===== config.mk =====
export PLATFORM = asap7
export DESIGN_NAME = lcd_text_driver
export DESIGN_NICKNAME = d
export VERILOG_FILES = /design/src/rtl/lcd_text_driver.sv
export SDC_FILE = /design/constraint.sdc
export NUM_CORES = 1
export LEC_CHECK = 0
export BUFFER_PORTS_ARGS = -buffer_cell BUFx2_ASAP7_75t_R
export CAP_MARGIN = 20
export CORE_MARGIN = 1
export CORE_UTILIZATION = 55
export CORNER = WC
export DETAILED_ROUTE_END_ITERATION = 8
export PLACE_DENSITY_LB_ADDON = 0.15
export SETUP_SLACK_MARGIN = 30.0
export SLEW_MARGIN = 0
export SYNTH_ARGS = -nofsm -noshare
export SYNTH_HDL_FRONTEND = slang
export SYNTH_SLANG_ARGS = --single-unit

===== constraint.sdc =====
# times in ps, capacitances in fF
create_clock -name clk -period 675 [get_ports clk]
set_input_delay 67.5 -clock clk [delete_from_list [all_inputs] [get_ports clk]]
set_output_delay 67.5 -clock clk [all_outputs]
set_load 3 [all_outputs]

===== src/rtl/lcd_text_driver.sv =====
// HD44780 line-1 text driver: power-on init, then paints 16 ROM characters and
// re-paints whenever the latched mode goes stale or a refresh is requested.
module lcd_text_driver #(
   parameter int T_POWER = 750000,
   parameter int T_SETUP = 4,
   parameter int T_PW    = 25,
   parameter int T_GAP   = 2500,
   parameter int T_CLR   = 100000
)(
   input  logic       clk,
   input  logic       rst_n,
   input  logic [1:0] mode,
   input  logic       refresh,
   output logic [1:0] rom_mode,
   output logic [3:0] char_idx,
   input  logic [7:0] char_data,
   output logic       lcd_e,
   output logic       lcd_rs,
   output logic       lcd_rw,
   output logic [7:0] lcd_data,
   output logic       busy
);

   typedef enum logic [2:0] {
      S_PWR_WAIT, S_FUNC, S_DISP, S_ENTRY, S_CLR, S_HOME, S_WRITE, S_IDLE
   } state_t;

   typedef enum logic [1:0] {PH_LOAD, PH_SETUP, PH_PULSE, PH_GAP} phase_t;

   // Reload values are one less than the cycle count; the power wait spends
   // its first cycle loading the counter, hence the extra minus one.
   localparam logic [31:0] C_POWER = 32'(T_POWER - 2);
   localparam logic [31:0] C_SETUP = 32'(T_SETUP - 1);
   localparam logic [31:0] C_PW    = 32'(T_PW - 1);
   localparam logic [31:0] C_GAP   = 32'(T_GAP - 1);
   localparam logic [31:0] C_CLR   = 32'(T_CLR - 1);

   state_t      r_state, w_state_nxt;
   phase_t      r_phase, w_phase_nxt;
   logic [31:0] r_cnt,   w_cnt_nxt;
   logic        r_e,     w_e_nxt;
   logic        r_rs,    w_rs_nxt;
   logic [7:0]  r_data,  w_data_nxt;
   logic [3:0]  r_idx,   w_idx_nxt;
   logic [1:0]  r_rom_mode, w_rom_mode_nxt;
   logic        r_busy,  w_busy_nxt;

   logic        w_start;
   state_t      w_start_state;
   logic        w_start_rs;
   logic [7:0]  w_start_data;

   // Next-state and next-output logic for the sequencer and transaction timer.
   always_comb begin
      w_state_nxt    = r_state;
      w_phase_nxt    = r_phase;
      w_cnt_nxt      = r_cnt;
      w_e_nxt        = r_e;
      w_rs_nxt       = r_rs;
      w_data_nxt     = r_data;
      w_idx_nxt      = r_idx;
      w_rom_mode_nxt = r_rom_mode;
      w_busy_nxt     = r_busy;
      w_start        = 1'b0;
      w_start_state  = r_state;
      w_start_rs     = 1'b0;
      w_start_data   = 8'h00;

      case (r_state)
         S_PWR_WAIT: begin
            if (r_phase == PH_LOAD) begin
               w_cnt_nxt   = C_POWER;
               w_phase_nxt = PH_GAP;
            end else if (r_cnt == 32'd0) begin
               w_start       = 1'b1;
               w_start_state = S_FUNC;
               w_start_data  = 8'h38;
            end else begin
               w_cnt_nxt = r_cnt - 32'd1;
            end
         end
         S_IDLE: begin
            if ((mode != r_rom_mode) || refresh) begin
               w_start        = 1'b1;
               w_start_state  = S_HOME;
               w_start_data   = 8'h80;
               w_rom_mode_nxt = mode;
               w_idx_nxt      = 4'd0;
            end else begin
               w_e_nxt = 1'b0;
            end
         end
         default: begin
            case (r_phase)
               PH_SETUP: begin
                  if (r_cnt == 32'd0) begin
                     w_phase_nxt = PH_PULSE;
                     w_e_nxt     = 1'b1;
                     w_cnt_nxt   = C_PW;
                  end else begin
                     w_cnt_nxt = r_cnt - 32'd1;
                  end
               end
               PH_PULSE: begin
                  if (r_cnt == 32'd0) begin
                     w_phase_nxt = PH_GAP;
                     w_e_nxt     = 1'b0;
                     w_cnt_nxt   = (r_state == S_CLR) ? C_CLR : C_GAP;
                  end else begin
                     w_cnt_nxt = r_cnt - 32'd1;
                  end
               end
               PH_GAP: begin
                  // Advance the index one cycle early so the combinational ROM
                  // already shows the next byte on the edge that starts its write.
                  if ((r_state == S_WRITE) && (r_cnt == 32'd1)) begin
                     w_idx_nxt = r_idx + 4'd1;
                  end else begin
                     w_idx_nxt = r_idx;
                  end
                  if (r_cnt == 32'd0) begin
                     case (r_state)
                        S_FUNC: begin
                           w_start       = 1'b1;
                           w_start_state = S_DISP;
                           w_start_data  = 8'h0C;
                        end
                        S_DISP: begin
                           w_start       = 1'b1;
                           w_start_state = S_ENTRY;
                           w_start_data  = 8'h06;
                        end
                        S_ENTRY: begin
                           w_start       = 1'b1;
                           w_start_state = S_CLR;
                           w_start_data  = 8'h01;
                        end
                        S_CLR: begin
                           w_start        = 1'b1;
                           w_start_state  = S_HOME;
                           w_start_data   = 8'h80;
                           w_rom_mode_nxt = mode;
                           w_idx_nxt      = 4'd0;
                        end
                        S_HOME: begin
                           w_start       = 1'b1;
                           w_start_state = S_WRITE;
                           w_start_rs    = 1'b1;
                           w_start_data  = char_data;
                        end
                        S_WRITE: begin
                           // Index wrapped back to 0: position 15 was the last write.
                           if (r_idx == 4'd0) begin
                              w_state_nxt = S_IDLE;
                              w_phase_nxt = PH_LOAD;
                           end else begin
                              w_start       = 1'b1;
                              w_start_state = S_WRITE;
                              w_start_rs    = 1'b1;
                              w_start_data  = char_data;
                           end
                        end
                        default: begin
                           w_state_nxt = S_PWR_WAIT;
                           w_phase_nxt = PH_LOAD;
                        end
                     endcase
                  end else begin
                     w_cnt_nxt = r_cnt - 32'd1;
                  end
               end
               default: begin
                  w_phase_nxt = PH_SETUP;
                  w_cnt_nxt   = C_SETUP;
               end
            endcase
         end
      endcase

      if (w_start) begin
         w_state_nxt = w_start_state;
         w_phase_nxt = PH_SETUP;
         w_cnt_nxt   = C_SETUP;
         w_e_nxt     = 1'b0;
         w_rs_nxt    = w_start_rs;
         w_data_nxt  = w_start_data;
         w_busy_nxt  = 1'b1;
      end else begin
         w_busy_nxt = (w_state_nxt != S_IDLE);
      end
   end

   // State, timer and registered LCD/ROM outputs.
   always_ff @(posedge clk or negedge rst_n) begin
      if (!rst_n) begin
         r_state    <= S_PWR_WAIT;
         r_phase    <= PH_LOAD;
         r_cnt      <= 32'd0;
         r_e        <= 1'b0;
         r_rs       <= 1'b0;
         r_data     <= 8'h00;
         r_idx      <= 4'd0;
         r_rom_mode <= 2'b00;
         r_busy     <= 1'b1;
      end else begin
         r_state    <= w_state_nxt;
         r_phase    <= w_phase_nxt;
         r_cnt      <= w_cnt_nxt;
         r_e        <= w_e_nxt;
         r_rs       <= w_rs_nxt;
         r_data     <= w_data_nxt;
         r_idx      <= w_idx_nxt;
         r_rom_mode <= w_rom_mode_nxt;
         r_busy     <= w_busy_nxt;
      end
   end

   assign lcd_e    = r_e;
   assign lcd_rs   = r_rs;
   assign lcd_rw   = 1'b0;
   assign lcd_data = r_data;
   assign char_idx = r_idx;
   assign rom_mode = r_rom_mode;
   assign busy     = r_busy;

endmodule


==> flow_summary.json, run 1 <==
{
  "status": "complete, no violations",
  "critical_path_class": "flip-flop to flip-flop",
  "clockBufferDepth": 2,
  "yosysUniqueCellTypes": 40,
  "dieArea_sq_um": 145,
  "netlist.area_leader.share_pct": 36.8,
  "die_x_um": 12.1,
  "die-height_um": 12.1,
  "yosys_warnings": 1,
  "path_clk_slew_ps": 74,
  "syn_inst": 418,
  "hold_ws_ps": 10.8,
  "drt_pass1_iterations": 4,
  "core_area_sq_um": 97.1,
  "diodes": 0,
  "final_max_slew_viol_count": 0,
  "cts_tree": "built",
  "drc": 0,
  "cp-start-kind": "flip-flop",
  "rows": 36,
  "fin_crit_sh_pct": 81.0,
  "avgSynthCellArea_sq_um": 0.133,
  "grt_max_degree": 36,
  "yosys.area.top_type": "DFFASRHQNx1",
  "ir_drop_uv": 764,
  "synth.most_common_cell": "DFFASRHQNx1",
  "yosysSeqAreaShare_pct": 36.8,
  "drt_iter0_markers": 129,
  "setup-tns-final_ps": 0,
  "drive_gt1_share_pct": 28.6,
  "cp_max_fo": 12,
  "period_minus_slack_ps": 547,
  "post_cts_resized": 0,
  "critPathCaptureType": "flip-flop",
  "cts-root-buf": "BUFx2",
  "io_pins": 31,
  "maxCapViolCount": 0,
  "combPwrFrac_pct": 7.1,
  "cp.arrival_ps": 612,
  "rrSetupSlack_ps": 128,
  "hp-class": "primary input to async pin",
  "power.density_nw_per_um2": 1560,
  "p_switching_w": 0.0000275,
  "grt_pass1_vias": 3827,
  "cts_buffers": 5,
  "grt.total_usage_pct": 10.0,
  "gp_congestion": 0.625,
  "post-cts-setup-buffers": 0,
  "ys.flop_type": "DFFASRHQNx1",
  "synthArstFlopShare_pct": 100,
  "htreeDepth": 2,
  "stdcell_area_sq_um": 61.6,
  "fin_ws_ps": 128,
  "critPathRequiredTime_ps": 741,
  "dpl.hpwl_um": 885,
  "clock_power_share_pct": 40.1,
  "p_seq_share_pct": 52.8,
  "switching_share_pct": 28.6,
  "placed_area_sq_um": 60.6,
  "clock-sinks": 54,
  "yosys-top-cells-area": "DFFASRHQNx1, OA21x2, AND3x1, NAND2x1, AND4x1",
  "fin_skew_ps": 12.1,
  "p_leak_nw": 743,
  "holdBufCountCts": 3,
  "intPower_w": 0.0000678,
  "num_vias": 4336,
  "reg2reg_depth": 6,
  "maxSlewHeadroom_pct": 25.4,
  "syn2layout_area_growth_pct": 10.7,
  "r2r_end": "r_phase[1]",
  "fill_cells": 527,
  "final_antenna_net_count": 0,
  "fmax_mhz": 1830,
  "yosys-top-cells-count": "DFFASRHQNx1, INVx1, AND3x1",
  "synth_seq_cells": 54,
  "hold_violations": 0,
  "rsz0062_at_grt": "no",
  "worst_pin_slew_ps": 239,
  "final-setup-viol-count": 0,
  "syn-cell-area_sq_um": 55.6,
  "start_util_pct": 57.3,
  "r2r_start": "r_cnt[11]",
  "viasPerCell": 7.67,
  "grt_pass1_wl_mm": 1.93,
  "final_nets": 506,
  "port_buffers": 29,
  "routed_wl_mm": 1.20,
  "avgRoutedWirePerCell_um": 2.13,
  "insertion_delay_ps": 90,
  "pre_cts_ws_ps": 147,
  "gr-total-overflow": 0
}
[flip-flops by register name (all words and copies together), names as in the netlist]
name and count:
r_cnt 32, lcd_data 8, char_idx 4, r_state 3
r_phase 2, rom_mode 2, busy 1, lcd_e 1
lcd_rs 1
[cells by family after synthesis]
kind of cell / count (synthesis) / synth area share, %
xor+xnor: 14 / 4.06
flops: 54 / 36.8
buf+inv: 68 / 7.26
other cells: 2 / 0.157
simple gates: 174 / 30.1
compound gates: 106 / 21.6
[final cells by class]
type	count	area, sq um	area share, %
multi-input cells	294	31.0	50.4
flip-flops and latches	54	20.5	33.2
repair buffers	38	2.77	4.50
tie cells	55	2.41	3.91
well taps	72	2.10	3.41
inverters	45	2.01	3.27
clock buffers	7	0.773	1.26
[cells in the final DEF (no fill, tap or decap), types with 3 or more instances in the layout]
cell / instances
DFFASRHQNx1: 54
XOR2x2: 3
AND4x2: 5
XNOR2x2: 10
NAND3x1: 5
OR3x1: 17
INVx1: 44
AND2x2: 25
AND3x1: 30
OAI22x1: 7
OAI21x1: 9
NOR2x1: 20
NAND2x1: 28
AO21x2: 3
OA21x2: 26
BUFx2: 43
AND5x1: 6
AO221x1: 5
AND4x1: 22
AO21x1: 18
AO22x1: 6
OA211x2: 11
AO32x1: 10
OR2x2: 4
AOI21x1: 8
OR4x1: 5
TIEHIx1: 54
AND3x2: 3
[per-stage QoR]
| step | util [%] | power, W | cells |
|---|---|---|---|
| 3_3_place_gp | 62.4 | 0.0000589 | 555 |
| 3_5_place_dp | 62.4 | 0.0000589 | 555 |
| 4_1_cts | 63.4 | 0.0000964 | 565 |
| 2_1_floorplan | - | 0.0000562 | 471 |
| 6_report | 63.4 | 0.0000960 | 565 |
| 5_1_grt | 63.4 | 0.0000988 | 565 |
[layer usage]
| layer | part of all wire (%) | wire, um | vias to the layer above | GRT usage (%) |
|---|---|---|---|---|
| M1 | - | - | 1585 | - |
| M2 | 36 | 431 | 2364 | 24.7 |
| M3 | 49 | 593 | 350 | 19.5 |
| M4 | 12 | 139 | 37 | 1.87 |
| M5 | 3.3 | 40 | 0 | 2.81 |
| M6 | 0 | 0 | 0 | 0 |
| M7 | 0 | 0 | - | 0 |
[power by group through the flow]
stage	sequential, W	clock (W)	combinational [W]
6_report	0.0000507	0.0000385	0.00000684
3_3_place_gp	0.0000524	0	0.00000647
5_1_grt	0.0000507	0.0000407	0.00000732
4_1_cts	0.0000507	0.0000390	0.00000676
2_1_floorplan	0.0000523	0	0.00000389
3_5_place_dp	0.0000524	0	0.00000652
[worst max-delay path: stages, from the launching register on]
cell and delay (ps):
DFFASRHQNx1 134, AND4x1 86, AND4x2 81, AND3x2 84, AND5x1 72, OR3x1 28, AND3x1 36
[worst max path at each step]
stage / cells past startpoint / slack, ps / start / endpoint
final: 6 / 128 / r_cnt[11] / r_phase[1]
after global routing: 6 / 114 / r_cnt[11] / lcd_data[7]
after CTS: 6 / 134 / r_cnt[11] / lcd_data[7]
after detailed placement: 6 / 147 / r_cnt[11] / lcd_data[7]
after global placement: 6 / 156 / r_cnt[11] / lcd_data[7]
after floorplan: 7 / 181 / r_cnt[11] / r_state[1]
No activity file was read; power rests on OpenSTA's default activity.
==> run 2, diff against run 1 <==
ABC_AREA = 1   (was unset)
clock period = 570 ps   (was 675 ps; I/O delays follow)
==> run 2 against run 1 <==
  * Synthesized area up 7.3%
  * Sequential power rose by 25%
  * Non-clock buffer count is 52 higher
  * Wire length increased by 6.0%
  * Total power increased by 27%
  * Count of clock-buffer cells in the layout stayed put
  * Cell count is 20% higher
  * Global-route usage grew 0.47 points
  * Worst hold slack worse by 2.4 ps
  * Combinational power increased by 70%
  * Critical path type unchanged
  * Largest power group unchanged
==> flow_summary.json, run 2 <==
{
  "status": "complete, no violations",
  "final_antenna_net_count": 0,
  "hp-class": "primary input to flip-flop",
  "yosysSeqAreaShare_pct": 34.3,
  "drt_iter0_markers": 72,
  "m2_length_um": 458,
  "gr-total-overflow": 0,
  "avgRoutedWirePerCell_um": 1.89,
  "netlist.area_leader.share_pct": 34.3,
  "diodes": 0,
  "rows": 38,
  "drt_pass1_iterations": 4,
  "syn-cell-area_sq_um": 59.7,
  "maxCapViolCount": 0,
  "layout_common_cells": "BUFx2, INVx1, NOR2x1, NAND2x1",
  "cts_tree": "built",
  "die-height_um": 12.4,
  "grt_use_m4_pct": 2.29,
  "die_x_um": 12.4,
  "routed_wl_mm": 1.28,
  "fin_crit_sh_pct": 92.6,
  "hold_violations": 0,
  "cts_buffers": 5,
  "min-delay-start": "char_data[1]",
  "final-setup-viol-count": 0,
  "clockBufferDepth": 2,
  "synthArstFlopShare_pct": 100,
  "grt_pass1_wl_mm": 2.04,
  "gp_congestion": 0.576,
  "yosys-top-cells-area": "DFFASRHQNx1, NAND2x1, NOR2x1, AO21x1, INVx1",
  "yosys.area.top_type": "DFFASRHQNx1",
  "fill_cells": 621,
  "synth_seq_cells": 54,
  "ir_drop_uv": 1100,
  "grt.total_usage_pct": 10.5,
  "reg2reg_depth": 10,
  "core_area_sq_um": 106,
  "cp.arrival_ps": 590,
  "p_leak_nw": 864,
  "start_util_pct": 56.1,
  "cp-start-kind": "flip-flop",
  "critical_path_class": "flip-flop to flip-flop",
  "cp_max_fo": 8,
  "insertion_delay_ps": 93,
  "synth.most_common_cell": "INVx1",
  "fmax_mhz": 1890,
  "syn2layout_area_growth_pct": 18.4,
  "layout_commonest_cell": "BUFx2",
  "routed-wl-m3_um": 674,
  "grt.busiest_layer": "M2",
  "setup-tns-final_ps": 0,
  "dpl.hpwl_um": 989,
  "viasPerCell": 6.58,
  "power.density_nw_per_um2": 1730,
  "avgSynthCellArea_sq_um": 0.129,
  "path_clk_slew_ps": 77,
  "rsz0062_at_grt": "yes",
  "yosys-top-cells-count": "INVx1, NAND2x1, NOR2x1",
  "clock-sinks": 54,
  "drc": 0,
  "wl_m4_um": 114,
  "grt_pass1_vias": 4095,
  "largest_register_ffs": 32,
  "final_max_slew_viol_count": 0,
  "startpoint": "r_state[1]",
  "fin_skew_ps": 11.4,
  "worst_pin_slew_ps": 179,
  "whs_path_depth": 3,
  "regMostFlops": "r_cnt",
  "grt_max_degree": 38,
  "critPathRequiredTime_ps": 632,
  "critPathCaptureType": "flip-flop",
  "maxSlewHeadroom_pct": 44.1,
  "m3_usage_pct": 23.2,
  "cts-root-buf": "BUFx2",
  "ys.flop_type": "DFFASRHQNx1",
  "period_minus_slack_ps": 528,
  "port_buffers": 29,
  "dieArea_sq_um": 154,
  "io_pins": 31,
  "syn_inst": 461,
  "grt_util_m2_pct": 23.2,
  "hold_ws_ps": 8.39,
  "final_nets": 612,
  "r2r_start": "r_state[1]",
  "num_vias": 4448,
  "yosys_warnings": 1,
  "htreeDepth": 2,
  "drive_gt1_share_pct": 29.8,
  "yosysUniqueCellTypes": 38
}
==> run 2: area by class of cell <==
| type | count | area, sq um | area share (%) |
|---|---|---|---|
| multi-input cells | 329 | 35.1 | 49.7 |
| clock buffers | 7 | 0.744 | 1.05 |
| inverters | 64 | 2.93 | 4.15 |
| repair buffers | 90 | 6.68 | 9.45 |
| clock inverters | 1 | 0.0875 | 0.124 |
| well taps | 76 | 2.22 | 3.14 |
| tie cells | 55 | 2.41 | 3.40 |
| flip-flops and latches | 54 | 20.5 | 29.0 |
==> run 2: cells by family (layout without fill, tap and decap cells) <==
| group | after synthesis | count (layout) | share of synthesized area [%] |
|---|---|---|---|
| simple gates | 215 | 215 | 35.6 |
| compound gates | 98 | 98 | 18.6 |
| buf+inv | 76 | 162 | 7.01 |
| flops | 54 | 54 | 34.3 |
| xor+xnor | 16 | 16 | 4.30 |
| other cells | 2 | 55 | 0.147 |
==> run 2: routing by layer <==
metal	vias to the layer above	part of all wire, %
M6	0	0
M1	1712	-
M2	2452	36
M4	25	8.9
M7	-	0
M3	259	53
M5	0	2.1
==> run 2: path summary, 6_finish.rpt <==
check / endpoint / slack [ps]
hold reg to reg: lcd_data[3] / 82
setup / recovery: r_cnt[7] / 42
min in group asynchronous: r_cnt[20] / 22
max in group asynchronous: lcd_data[3] / 381
setup reg to reg: r_cnt[7] / 42
hold / removal: lcd_data[1] / 8
==> run 2: power by group <==
group          switching, W  internal (W)  total (W)
combinational    0.00000689    0.00000396  0.0000116
clock             0.0000283     0.0000183  0.0000467
sequential      0.000000738     0.0000628  0.0000636
==> run 2: stage by stage <==
stage / util (%) / total power (W) / cells / setup WS (ps) / cell area (sq um)
2_1_floorplan: - / 0.0000723 / 514 / 63.1 / 62.0
3_3_place_gp: 63.0 / 0.0000761 / 633 / 36.0 / 67.0
3_5_place_dp: 63.0 / 0.0000761 / 633 / 26.1 / 67.0
4_1_cts: 65.2 / 0.000122 / 662 / 30.4 / 69.4
5_1_grt: 66.4 / 0.000126 / 676 / 27.0 / 70.7
6_report: 66.4 / 0.000122 / 676 / 42.0 / 70.7
==> run 2: critical path: stages, from the launching register on <==
cell         delay [ps]
DFFASRHQNx1         134
NOR2x2               45
NAND2x1              50
AOI21x1              33
INVx1                21
AOI21x1              17
OAI21x1              46
AND2x4               56
INVx2                35
AO21x1               44
OAI21x1              13
==> run 2: timing repair <==
action                                  4_1_cts  5_1_grt
pin swaps                                     0        5
hold buffers                                  6        3
endpoints found under the setup margin       19       25
setup buffers                                15       11
gates resized for setup                       1        2
endpoints found under the hold margin        40        7
==> run 3, diff against run 2 <==
ABC_AREA = unset   (was 1)
clock period = 450 ps   (was 570 ps; I/O delays follow)
==> run 3 against run 2 <==
  * The run now ends with negative hold slack, negative setup slack unresolved
  * Register-to-register slack worse by 59 ps
  * Sequential share of layout area decreased by 1.8 points
  * Final area up 6.8%
  * Critical path depth shrank 4
  * Worst setup slack worse by 59 ps
  * Largest power group unchanged
==> flow_summary.json, run 3 (same netlist as run 1, synthesis figures left out) <==
{
  "maxSlewHeadroom_pct": 36.0,
  "stdcell_area_sq_um": 75.5,
  "gp_congestion": 0.626,
  "fmax_mhz": 2140,
  "layout_commonest_cell": "BUFx2",
  "final_core_util_pct": 77.7,
  "drive_gt1_share_pct": 48.7,
  "grt.total_usage_pct": 11.3,
  "cp_max_fo": 7,
  "grt_pass1_wl_mm": 2.18,
  "path_clk_slew_ps": 74,
  "cts-root-buf": "BUFx2",
  "port_buffers": 29,
  "hold_ws_ps": -1.72,
  "viasPerCell": 7.29,
  "grt_pass1_vias": 4515,
  "period_minus_slack_ps": 467,
  "fin_ws_ps": -17.2,
  "maxCapViolCount": 0,
  "cp.arrival_ps": 530,
  "largest_register_ffs": 32,
  "worst_pin_slew_ps": 205,
  "cts_buffers": 5,
  "max_stage_delay_ps": 126,
  "critPathRequiredTime_ps": 513,
  "placed_area_sq_um": 68.2,
  "grt_max_degree": 30,
  "critical_path_class": "flip-flop to flip-flop",
  "htreeDepth": 2,
  "die-height_um": 12.1,
  "final_max_slew_viol_count": 0,
  "start_util_pct": 57.3,
  "critPathCaptureType": "flip-flop",
  "io_pins": 31,
  "drt_pass1_iterations": 4,
  "diodes": 0,
  "violations": "negative hold slack, negative setup slack",
  "m2_length_um": 457,
  "syn2layout_area_growth_pct": 35.6,
  "totalPowerFinal_w": 0.000139,
  "layout_common_cells": "BUFx2, DFFASRHQNx1, TIEHIx1, INVx1, BUFx3",
  "hold_violations": 2,
  "avgRoutedWirePerCell_um": 2.01,
  "gr-total-overflow": 0,
  "clockBufferDepth": 2,
  "status": "finished, violations left",
  "drc": 0,
  "core_area_sq_um": 97.1,
  "num_vias": 5178,
  "worst-path-buf-inv": 1,
  "insertion_delay_ps": 89,
  "dpl.hpwl_mm": 1.02,
  "final_nets": 651,
  "wl_m4_um": 198,
  "routed-wl-m3_um": 736,
  "cp-start-kind": "flip-flop",
  "rows": 36,
  "power.density_nw_per_um2": 1840,
  "cts_tree": "built",
  "regMostFlops": "r_cnt",
  "final-setup-viol-count": 29,
  "crit_chain": "BUFx3 -> OR4x1 -> OA211x2 -> OAI21x1 -> AND2x2 -> XNOR2x1",
  "p_leak_nw": 1130,
  "place_inst": 643,
  "ir_drop_uv": 1470,
  "routed_wl_mm": 1.43,
  "crit_family": "compound AO/OA/AOI/OAI gates",
  "drt_iter0_markers": 152,
  "final_antenna_net_count": 0,
  "clock-sinks": 54,
  "slowest_stage": "DFFASRHQNx1",
  "fin_crit_sh_pct": 104,
  "dieArea_sq_um": 145,
  "hp-class": "primary input to async pin",
  "fin_skew_ps": 9.64,
  "die_x_um": 12.1,
  "rsz0062_at_grt": "yes",
  "fin_cells": 710
}
run 3: changes by cell type in the layout (fill, tap and decap cells not counted), moves of 9 or more:
cell	delta
INVx1	-16
AND4x1	+12
AND4x2	+10
OA211x2	+10
NAND2x2	-12
AOI21x1	-11
NAND2x1	-30
BUFx3	+34
XOR2x2	-9
OA21x2	+18
BUFx6f	+11
NOR2x1	-41
BUFx2	+47
AO21x1	-12
run 3: power by group:
group          switching [W]  total [W]  internal (W)
Sequential       0.000000310  0.0000756     0.0000752
Combinational     0.00000743  0.0000128    0.00000433
Clock              0.0000349  0.0000506     0.0000157
run 3: worst paths after layout:
kind | start | to | slack (ps) | depth (start not counted)
max in group asynchronous | rst_n | r_cnt[15] | 313 | 3
hold / removal | rst_n | rom_mode[0] | -2 | 2
min in group clk | mode[1] | rom_mode[1] | 3 | 4
setup / recovery | r_phase[1] | r_state[1] | -17 | 6
setup reg to reg | r_phase[1] | r_state[1] | -17 | 6
hold reg to reg | r_cnt[29] | r_cnt[29] | 86 | 1
run 3: layer usage:
layer / vias to the layer above / part of all wire (%) / track usage, %
M3: 490 / 52 / 23.6
M1: 1874 / - / -
M5: 0 / 2.5 / 2.47
M2: 2772 / 32 / 26.8
M4: 42 / 14 / 2.01
M7: - / 0 / 0
M6: 0 / 0 / 0
run 3: layout make-up:
cell class                      instances  area [sq um]
Inverter                               45          2.06
Clock buffer                            6         0.539
Fill cell                             432          21.7
Multi-Input combinational cell        295          33.1
Tap cell                               72          2.10
Sequential cell                        54          20.5
Timing Repair Buffer                  182          14.7
Clock inverter                          1        0.0729
Tie cell                               55          2.41
run 3: what timing repair did:
item / in CTS / in global routing
endpoints found under the setup margin: 54 / 54
pin swaps: 43 / 29
setup buffers: 25 / 25
resized for setup: 32 / 22
cloned: 2 / 0
hold endpoints to repair: 33 / 0
hold buffers: 8 / 0
run 3: through the flow:
step / setup WS (ps) / TNS [ps]
after floorplan: -22.6 / -270
after global placement: -8.13 / -91.9
after detailed placement: -9.79 / -103
after CTS: -3.49 / -21.2
after global routing: -23.3 / -317
final: -17.2 / -183
